[src/rtl/sine_lut_arbiter.sv]
// Shares one sine_lookup among NREQ requesters; tags travel alongside each lookup so responses return in order.
// Build option SINE_ARB_FIXED_PRIO_EN: fixed lowest-index-first arbitration instead of round-robin.
module sine_lut_arbiter #(
   parameter int NREQ    = 4,
   parameter int LUT_LAT = 3
) (
   input  logic                 clk,
   input  logic                 rst_n,
   input  logic [NREQ-1:0]      req_valid,
   input  logic [11*NREQ-1:0]   req_addr,
   output logic [NREQ-1:0]      req_ready,
   output logic [10:0]          lut_addr,
   input  logic [9:0]           lut_value,
   output logic [NREQ-1:0]      resp_valid,
   output logic [9:0]           resp_data
);

   localparam int IDXW  = $clog2(NREQ);
   localparam int DEPTH = LUT_LAT + 1;

   logic [NREQ-1:0]  r_outstanding;
   logic [IDXW-1:0]  r_last_grant;
   logic [DEPTH-1:0] r_tag_vld;
   logic [IDXW-1:0]  r_tag_idx [DEPTH];
   logic [10:0]      r_lut_addr;
   logic [NREQ-1:0]  r_resp_valid;
   logic [9:0]       r_resp_data;

   logic [NREQ-1:0]  w_eligible;
   logic [NREQ-1:0]  w_grant;
   logic [IDXW-1:0]  w_start;
   logic [IDXW-1:0]  w_scan;
   logic [IDXW-1:0]  w_grant_idx;
   logic             w_found;
   logic [10:0]      w_sel_addr;

   // Gating with rst_n keeps the grant low while reset holds the flags at zero.
   assign w_eligible = req_valid & ~r_outstanding & {NREQ{rst_n}};

   always_comb begin
      // NOTE: every variable written here gets a default first, so no path can infer a latch.
      w_grant     = '0;
      w_grant_idx = '0;
      w_found     = 1'b0;
      w_scan      = '0;
`ifdef SINE_ARB_FIXED_PRIO_EN
      w_start     = '0;
`else
      w_start     = (r_last_grant == IDXW'(NREQ-1)) ? '0 : r_last_grant + 1'b1;
`endif
      for (int k = 0; k < NREQ; k++) begin
         w_scan = IDXW'((int'(w_start) + k) % NREQ);
         if (!w_found && w_eligible[w_scan]) begin
            w_grant[w_scan] = 1'b1;
            w_grant_idx     = w_scan;
            w_found         = 1'b1;
         end
      end
   end

   // Address mux is driven from the grant, keeping req_addr out of the ready path.
   always_comb begin
      w_sel_addr = '0;
      for (int i = 0; i < NREQ; i++) begin
         if (w_grant[i]) w_sel_addr = req_addr[11*i +: 11];
      end
   end

   always_ff @(posedge clk or negedge rst_n) begin
      if (!rst_n) begin
         r_outstanding <= '0;
         r_last_grant  <= IDXW'(NREQ-1);
         r_tag_vld     <= '0;
         r_lut_addr    <= '0;
         r_resp_valid  <= '0;
         r_resp_data   <= '0;
      end else begin
         // NOTE: non-blocking assignments so every register here samples pre-edge values.
         r_outstanding <= (r_outstanding | w_grant) & ~r_resp_valid;
         r_tag_vld     <= {r_tag_vld[DEPTH-2:0], w_found};
         if (w_found) begin
            r_last_grant <= w_grant_idx;
            r_lut_addr   <= w_sel_addr;
         end
         if (r_tag_vld[DEPTH-1]) begin
            r_resp_valid <= NREQ'(1) << r_tag_idx[DEPTH-1];
            r_resp_data  <= lut_value;
         end else begin
            r_resp_valid <= '0;
         end
      end
   end

   // NOTE: the index array is left unreset; it is only read where its matching r_tag_vld bit is set.
   always_ff @(posedge clk) begin
      r_tag_idx[0] <= w_grant_idx;
      for (int s = 1; s < DEPTH; s++) r_tag_idx[s] <= r_tag_idx[s-1];
   end

   assign req_ready  = w_grant;
   assign lut_addr   = r_lut_addr;
   assign resp_valid = r_resp_valid;
   assign resp_data  = r_resp_data;

endmodule

[config.mk]
export PLATFORM = asap7
export DESIGN_NAME = sine_lut_arbiter
export DESIGN_NICKNAME = d
export VERILOG_FILES = /design/src/rtl/sine_lut_arbiter.sv
export SDC_FILE = /design/constraint.sdc
export NUM_CORES = 1
export LEC_CHECK = 0
export ABC_AREA = 1
export BUFFER_PORTS_ARGS = -buffer_cell BUFx2_ASAP7_75t_R
export CORE_MARGIN = 3
export CORE_UTILIZATION = 50
export CORNER = TC
export DETAILED_ROUTE_END_ITERATION = 8
export PLACE_DENSITY = 0.78
export RECOVER_POWER = 50
export SLEW_MARGIN = 5
export SYNTH_ARGS = -nofsm -noshare
export SYNTH_HDL_FRONTEND = slang
export SYNTH_SLANG_ARGS = --single-unit
[constraint.sdc]
# times in ps, capacitances in fF
create_clock -name clk -period 400 [get_ports clk]
set_input_delay 20 -clock clk [delete_from_list [all_inputs] [get_ports clk]]
set_output_delay 20 -clock clk [all_outputs]
set_load 10 [all_outputs]
[Yosys cells after proc, flatten, opt, wreduce, memory -nomap -nowiden]
Memory sizes are Yosys's and may differ from the RTL's.
Cells that the tools add are included.
Storage, ports and cells
  register bits after elaboration: 35
  RAM bits: 8
  memories kept: 1
  ROM bits: 0
  output and inout port bits: 29
  bits in latches: 0
Memories
  r_tag_idx: words 4, bits a word 2, read ports 4, clocked after memory_dff 0, write ports 4, line 24  | logic [IDXW-1:0] r_tag_idx [DEPTH];
Cells by class
  magnitude comparators: 8
  bitwise operators: 9
  shifts and indexed selects: 1
  mux-type cells: 34
  div/mod/pow operators: 0
  multiply operators: 0
  add/subtract/negate cells: 4
  reduce and logical (&&, ||, !) cells: 10
  equal/unequal tests: 1
Operators with widths (number)
  11-bit 2-to-1 mux: 4
  4-bit 2-to-1 mux: 5
  4-bit bitwise OR: 4
  4-bit AND: 3
  2-bit by 3-bit less-than comparator with 1-bit output (second input constant): 4
  1-bit 2-to-1 mux: 12
  2-bit 2-to-1 mux: 5
  1-bit binary-select mux with 2-bit select: 4
  1-bit demux with 2-bit select: 4
  2-bit by 1-bit >= comparator with 1-bit output (second input constant): 4
  4-bit inverter: 2
  1-bit logical AND: 7
  2-bit by 1-bit adder with 2-bit output (second input constant): 2
  2-bit adder (second input constant): 2
  1-bit by 2-bit << shifter with 4-bit output (first input constant): 1
  1-bit logical NOT: 3
  2-bit equality test (second input constant): 1

[Depth between registers and ports, before layout]
Gate-level depths: netlist (run 1).
  word-level depth: 19
  depth in mapped cells: 14

[Worst setup path after synthesis (run 1)]
OpenSTA, ideal clock, no wires.
  path type: register to register
  start point: reg r_last_grant[0]
  end point: reg r_outstanding[2]
  arrival time: 345.4 ps
  stages on the path, launching flop included: 12
  path buffers: 1
  library setup time: 20.2 ps
  slack: 34.4 ps
  required time: 379.8 ps
  cell sequence: DFFASRHQNx1 > BUFx6f > INVx8 > OAI21x1 > NAND3x1 > NAND2x1 > NOR2x2 > NAND3x2 > INVx3 > NAND2x2 > NAND2x1 > OA21x2
Between the ends
  cells in the longest elaborated chain, start to end: 16
Ends and longest elaborated chain
  start, declared: line 22  | logic [IDXW-1:0] r_last_grant;
  start signal, assigned: line 72  | r_last_grant <= IDXW'(NREQ-1);
  start signal, assigned: line 82  | r_last_grant <= w_grant_idx;
  2-bit by 1-bit adder with 2-bit output / 2-bit equality test (equally long branches): line 49  | w_start = (r_last_grant == IDXW'(NREQ-1)) ? '0 : r_last_grant + 1'b1;
  2-bit 2-to-1 mux *: line 49
  branches (longest 11 deep; another with 2-bit by 3-bit less-than comparator with 1-bit output)
  4-bit 2-to-1 mux *: line 53  | if (!w_found && w_eligible[w_scan]) begin
  net req_ready[2]: line 11  | output logic [NREQ-1:0] req_ready,
  4-bit bitwise OR *: line 79  | r_outstanding <= (r_outstanding | w_grant) & ~r_resp_valid;
  4-bit AND *: line 79
  end signal, assigned: line 79
  end, declared: line 21  | logic [NREQ-1:0] r_outstanding;
Mark *: on every way through the listed nets, which the timed path passes. The select of a mux whose other input is x is not followed.
A chain may end at the register's enable or synchronous reset.

[Worst setup path in the final report (run 1)]
  start point: reg r_last_grant[0]
  end point: out req_ready[0]
Between the ends
  cells in the longest elaborated chain, start to end: 14
Ends and longest elaborated chain (line)
  2-bit by 1-bit adder with 2-bit output / 2-bit equality test (equally long branches): 49
  2-bit 2-to-1 mux *: 49
  branches (longest 11 deep; another with 2-bit by 3-bit less-than comparator with 1-bit output)
  4-bit 2-to-1 mux *: 53
  end, declared: 11
Every way passes the cells marked *. The select of a mux whose other input is x is not followed.

==> flow_summary.yaml, run 1 <==
cts:
  cts_max_path_buffers: 2
  clock_sink_count: 43
  clock_buffer_count_from_cts: 5
  htree_levels: 2
  clock_slew_at_the_register_clock_pins_of_the_worst_setup_and_hold_paths_ps: 42
  cts_tree: "built"
  clock-root-buffer: "BUFx2_ASAP7_75t_R"
  insertion_delay_ps: 56
global_routing:
  m2_usage_pct: 10.1
  gr-max-usage-layer: "M3"
  grt_pass1_vias: 3263
  grtUsagem4_pct: 2.05
  gr-usage-all-layers_pct: 5.67
  groute.layer.m3.usage_pct: 10.8
  pin_count_of_the_biggest_net_entering_global_routing: 29
  globalRoute.totalOverflow: 0
  grt_first_pass_wirelength_mm: 1.63
worst_setup_path:
  worstSetupStartpointType: "register"
  critPathMaxFanout: 6
  timing.setup.critical_path_class: "reg -> out"
  end_kind: "output port"
  arrival_ps: 380
  cp.required_ps: 380
routing:
  route.vias.total: 3262
  routed_via_density: 5.74
  detail_route.iter0.violations: 30
  drt_wl_total_mm: 1.03
  final_antenna_net_count: 0
  drc_errors: 0
  route.detailed.wl_per_inst_um: 1.81
  first_pass_iters: 2
sta:
  rsz0062_at_grt: "yes"
  layout_worst_path_cycle_share_pct: 99.9
  fmax_ghz: 2.50
  report.final.hold_viol_count: 0
  finalSetupViolCount: 0
  clock_period_minus_worst_slack_ps: 400
  timing.final.max_slew_violations: 0
  worst_slew_pin_slew_ps: 197
  slew_headroom_pct: 38.3
  fin_worst_skew_ps: 6.08
floorplan:
  floorplan.initialDensity_pct: 51.9
  die_area_um2: 223
  coreArea_um2: 77.0
  die_width_um: 14.9
  ios: 89
  rows: 32
  die-height_um: 14.9
status:
  outcome: "finished, final reports clean"
finish:
  insertedDiodeCount: 0
  fin_area_um2: 55.4
  area.growth.synth_to_final_pct: 38.7
  final_layout_size_suffix_gt1_share_pct: 40.9
  fin_nets: 563
  postLayoutCoreUtil_pct: 71.9
synth:
  synth_area_leaders: "DFFASRHQNx1_ASAP7_75t_R, AOI21x1_ASAP7_75t_R, OAI21x1_ASAP7_75t_R, INVx1_ASAP7_75t_R, NOR2x1_ASAP7_75t_R"
  synth_commonest_cells: "INVx1_ASAP7_75t_R, AOI21x1_ASAP7_75t_R, DFFASRHQNx1_ASAP7_75t_R"
  synth_async_sr_flop_share_pct: 81.4
  yosys_warnings: 1
  synth_top_area_cell: "DFFASRHQNx1_ASAP7_75t_R"
  mean_instance_size_in_the_synthesized_netlist_um2: 0.128
  syn_inst: 311
  post_synth_instance_area_um2: 39.9
  synth.yosys.seq_area_share_pct: 39.1
  synthDistinctLibCells: 31
  synth_largest_type_area_fraction_pct: 33.2
  ys_seq_elements: 43
  synth-main-ff-cell: "DFFASRHQNx1_ASAP7_75t_R"
  yosysMostFrequentCell: "INVx1_ASAP7_75t_R"
placement:
  place_hpwl_um: 834
  dpl_cell_area_um2: 49.1
  portBuffers: 88
  gp_routability_congestion: 0.552
run:
  maxCapViolCount: 0
min_path:
  worst_hold_path_type: "in -> reg"
cell type report:
cell class	instances	area, um2
clock buffers	7	0.642
well taps	64	1.87
inverters	70	3.22
clock inverters	1	0.102
tie cells	35	1.53
repair buffers	164	12.9
multi-input cells	184	19.5
flip-flops and latches	43	15.6
fillers	426	21.6
what timing repair did:
item | CTS | global route
pin swaps | 4 | 3
hold endpoints to repair | 28 | 0
setup buffers | 8 | 2
gates resized for setup | 9 | 9
endpoints found under the setup margin | 4 | 15
gates cloned | 0 | 0
hold buffers | 55 | 0
cell usage in the layout, fill, tap and decap left out:
| master | Yosys | layout |
|---|---|---|
| AND2x2_ASAP7_75t_R | 14 | 14 |
| AND2x4_ASAP7_75t_R | 1 | 1 |
| AND3x1_ASAP7_75t_R | 8 | 8 |
| AO21x1_ASAP7_75t_R | 16 | 16 |
| AOI211x1_ASAP7_75t_R | 1 | 1 |
| AOI21x1_ASAP7_75t_R | 40 | 40 |
| AOI22x1_ASAP7_75t_R | 1 | 1 |
| BUFx10_ASAP7_75t_R | 0 | 2 |
| BUFx2_ASAP7_75t_R | 2 | 146 |
| BUFx3_ASAP7_75t_R | 1 | 13 |
| BUFx4f_ASAP7_75t_R | 3 | 3 |
| BUFx6f_ASAP7_75t_R | 5 | 7 |
| DFFASRHQNx1_ASAP7_75t_R | 35 | 35 |
| DFFHQNx1_ASAP7_75t_R | 8 | 8 |
| INVx1_ASAP7_75t_R | 66 | 66 |
| INVx2_ASAP7_75t_R | 2 | 2 |
| INVx3_ASAP7_75t_R | 1 | 1 |
| INVx5_ASAP7_75t_R | 0 | 1 |
| INVx8_ASAP7_75t_R | 1 | 1 |
| NAND2x1_ASAP7_75t_R | 25 | 23 |
| NAND2x2_ASAP7_75t_R | 4 | 6 |
| NAND3x1_ASAP7_75t_R | 3 | 3 |
| NAND3x2_ASAP7_75t_R | 1 | 1 |
| NOR2x1_ASAP7_75t_R | 28 | 28 |
| NOR2x2_ASAP7_75t_R | 3 | 3 |
| OA21x2_ASAP7_75t_R | 4 | 4 |
| OAI21x1_ASAP7_75t_R | 32 | 32 |
| OR2x2_ASAP7_75t_R | 1 | 1 |
| OR3x1_ASAP7_75t_R | 1 | 1 |
| TIEHIx1_ASAP7_75t_R | 1 | 35 |
| XOR2x1_ASAP7_75t_R | 1 | 1 |
kinds of logic after synthesis:
family | after synthesis | synth area share (%)
AOI/OAI and AO/OA | 94 | 26.4
and+or+nand+nor | 89 | 21.7
xor gates and xnor gates | 1 | 0.438
buffers and inverters | 83 | 12.3
other | 1 | 0.110
DFF | 43 | 39.1
through the flow:
stage | TNS [ps] | std cells | hold slack [ps] | worst slack [ps]
after floorplan | 0 | 345 | -6.67 | 34.4
after global placement | 0 | 495 | 30.4 | 18.6
after detailed placement | 0 | 495 | 30.5 | 9.20
after CTS | -1.31 | 566 | 3.18 | -1.31
after global routing | -65.5 | 568 | 3.05 | -12.9
final | 0 | 568 | 5.92 | 0.288
state kept, by name, indices dropped and copies added, names as in the netlist:
| signal | count |
|---|---|
| r_outstanding | 4 |
| resp_data | 10 |
| resp_valid | 4 |
| r_last_grant | 2 |
| lut_addr | 11 |
| r_tag_idx | 8 |
| r_tag_vld | 4 |
worst max-delay path, stage by stage (launching register included):
cell and delay [ps]:
DFFASRHQNx1_ASAP7_75t_R 71, BUFx3_ASAP7_75t_R 27, XOR2x1_ASAP7_75t_R 31, INVx2_ASAP7_75t_R 18, AOI21x1_ASAP7_75t_R 15, NOR2x2_ASAP7_75t_R 22, NOR2x2_ASAP7_75t_R 28, NAND3x2_ASAP7_75t_R 24
BUFx6f_ASAP7_75t_R 22, NOR2x2_ASAP7_75t_R 9, OR2x2_ASAP7_75t_R 29, BUFx6f_ASAP7_75t_R 24
layer usage:
layer,vias to the layer above,share of wire [%],wire [um]
M1,1303,-,-
M2,1676,30,311
M3,191,46,473
M4,92,8.7,90
M5,0,15,155
M6,0,0,0
M7,-,0,0
final timing paths:
kind / from / endpoint / slack (ps) / cells past startpoint
min in group asynchronous: rst_n / lut_addr[10]$_DFFE_PN0P_ / 7 / 3
worst max-delay path: r_last_grant[0]$_DFFE_PN1P_ / req_ready[0] / 0.3 / 11
worst max register to register: r_last_grant[0]$_DFFE_PN1P_ / lut_addr[1]$_DFFE_PN0P_ / 5 / 15
worst min-delay path: req_addr[6] / lut_addr[6]$_DFFE_PN0P_ / 6 / 6
max in group asynchronous: rst_n / resp_data[4]$_DFFE_PN0P_ / 334 / 3
worst min register to register: r_tag_vld[1]$_DFF_PN0_ / r_tag_vld[2]$_DFF_PN0_ / 39 / 1
Power of run 1 is not shown: default switching activity piles up to over one toggle a cycle in this logic, so the estimate is an artifact.
==> inputs of run 2 (changes only) <==
BUFFER_PORTS_ARGS = -buffer_cell BUFx4_ASAP7_75t_R   (was -buffer_cell BUFx2_ASAP7_75t_R)
HOLD_SLACK_MARGIN = 6.0   (was not set)
==> run 2 against run 1 <==
  * Non-clock buffer count increased by 27
  * Critical path depth is 5 higher
  * Cell count is 4.8% higher
  * Utilization increased by 6.6 points
  * Flip-flop and latch count did not move
  * Sequential share of layout area is 2.4 points lower
  * Setup slack better by 1.2 ps
  * Via count up 3.2%
  * Hold slack improved by 1.9 ps
  * Final area rose by 9.1%
  * Critical endpoint is now lut_addr[9]$_DFFE_PN0P_
  * Largest cell class unchanged
  * Highest routed layer unchanged
==> flow_summary.yaml, run 2 (same netlist as run 1, synthesis figures left out) <==
sta:
  rsz0062_at_grt: "yes"
  report.final.hold_viol_count: 0
  finalWorstSetupSlack_ps: 1.49
  finalSetupViolCount: 0
  clock_period_minus_worst_slack_ps: 399
  slew_headroom_pct: 38.6
  timing.final.max_slew_violations: 0
  fmax_ghz: 2.51
  fin_worst_skew_ps: 6.89
  worst_slew_pin_slew_ps: 197
  layout_worst_path_cycle_share_pct: 99.6
placement:
  dp_worst_setup_slack_ps: 11.2
  gp_routability_congestion: 0.569
  place_hpwl_um: 849
  portBuffers: 88
routing:
  detail_route.iter0.violations: 75
  route.vias.total: 3366
  drc_errors: 0
  route.detailed.wl_per_inst_um: 1.89
  drt_wl_total_mm: 1.13
  routed_via_density: 5.66
  final_antenna_net_count: 0
  first_pass_iters: 2
worst_setup_path:
  rr_endpoint: "lut_addr[9]$_DFFE_PN0P_"
  worst-r2r-setup-slack_ps: 1
  r2r_start: "r_last_grant[0]$_DFFE_PN1P_"
  worstSetupEndpoint: "lut_addr[9]$_DFFE_PN0P_"
  critPathMaxFanout: 9
  worstSetupStartpointType: "register"
  worstRegToRegCells: 16
  arrival_ps: 439
  cp.required_ps: 441
  critPathLaunch: "r_last_grant[0]$_DFFE_PN1P_"
  timing.setup.critical_path_class: "reg -> reg"
  end_kind: "register"
floorplan:
  coreArea_um2: 77.0
  ios: 89
  die_area_um2: 223
  die_width_um: 14.9
  rows: 32
  die-height_um: 14.9
  floorplan.initialDensity_pct: 51.9
cts:
  clock_slew_at_the_register_clock_pins_of_the_worst_setup_and_hold_paths_ps: 43
  insertion_delay_ps: 57
  clock_sink_count: 43
  clock-root-buffer: "BUFx2_ASAP7_75t_R"
  clock_buffer_count_from_cts: 5
  cts_tree: "built"
  cts_max_path_buffers: 2
  htree_levels: 2
finish:
  layout.cells.most_common_list: "BUFx4_ASAP7_75t_R, BUFx2_ASAP7_75t_R, INVx1_ASAP7_75t_R, AOI21x1_ASAP7_75t_R"
  final_layout_size_suffix_gt1_share_pct: 44.6
  area.growth.synth_to_final_pct: 51.3
  insertedDiodeCount: 0
  fin_nets: 590
  largest_register_ff_count: 11
  mostFrequentLayoutCell: "BUFx4_ASAP7_75t_R"
status:
  outcome: "finished, final reports clean"
run:
  maxCapViolCount: 0
min_path:
  worst_hold_path_type: "in -> async"
global_routing:
  grt_pass1_vias: 3299
  pin_count_of_the_biggest_net_entering_global_routing: 25
  grt_first_pass_wirelength_mm: 1.68
  globalRoute.totalOverflow: 0
  gr-usage-all-layers_pct: 5.90
run 2: changes by cell type in the layout (fill, tap and decap cells not counted), sizes merged:
cell / previous run / this run
BUF: 171 / 198
run 2: worst min-delay path by stage:
stage            startpoint                          end  slack, ps  depth (start not counted)
2_1_floorplan         rst_n  r_last_grant[0]$_DFFE_PN1P_         -7                          0
3_3_place_gp          rst_n      lut_addr[1]$_DFFE_PN0P_         30                          1
3_5_place_dp          rst_n      lut_addr[0]$_DFFE_PN0P_         30                          1
4_1_cts        req_addr[23]      lut_addr[1]$_DFFE_PN0P_          6                          5
5_1_grt        req_addr[23]      lut_addr[1]$_DFFE_PN0P_          6                          5
6_report              rst_n   r_outstanding[2]$_DFF_PN0_          8                          3
run 2: cell type report:
class                      count  area [um2]
inverter                      70        3.22
tap                           64        1.87
fill                         360        16.5
clock inverter                 1       0.102
tie                           35        1.53
clock buffer                   7       0.642
timing repair buffer         191        17.7
sequential                    43        15.6
multi-input combinational    184        19.7
run 2: critical path: stages (launching register included):
cell and delay, ps:
DFFASRHQNx1_ASAP7_75t_R 71, BUFx4f_ASAP7_75t_R 33, INVx8_ASAP7_75t_R 14, OAI21x1_ASAP7_75t_R 17, NAND3x1_ASAP7_75t_R 21, NAND2x1_ASAP7_75t_R 23
NOR2x2_ASAP7_75t_R 28, BUFx6f_ASAP7_75t_R 24, AOI21x1_ASAP7_75t_R 13, NOR2x2_ASAP7_75t_R 13, BUFx3_ASAP7_75t_R 26, BUFx6f_ASAP7_75t_R 25
OAI21x1_ASAP7_75t_R 11, NAND2x1_ASAP7_75t_R 14, NOR2x1_ASAP7_75t_R 13, AOI21x1_ASAP7_75t_R 13, BUFx2_ASAP7_75t_R 19
run 2: through the flow:
stage | TNS (ps) | std cells | instance area (um2) | hold slack [ps] | util, %
floorplan | 0 | 345 | 41.4 | -6.67 | -
global placement | 0 | 495 | 51.8 | 30.5 | 67.3
detailed placement | 0 | 495 | 51.8 | 30.5 | 67.3
CTS | 0 | 584 | 58.9 | 6.11 | 76.5
global route | -46.7 | 595 | 60.4 | 6.18 | 78.5
finish | 0 | 595 | 60.4 | 7.77 | 78.5
run 2: timing repair:
item	in CTS	in global routing
setup buffers	13	8
gates cloned	0	3
hold buffers	68	0
pin swaps	8	4
gates resized for setup	8	15
endpoints found under the setup margin	4	13
hold endpoints to repair	33	0
run 2: metal layers:
metal	track usage, %	vias to the layer above	share of wire, %	wire [um]
M7	0	-	0	0
M6	0	0	0	0
M5	4.05	0	11	119
M4	2.04	77	9.1	102
M3	12.2	190	50	566
M2	10.5	1742	30	337
M1	-	1357	-	-
Power of run 2 is left out for the same reason.
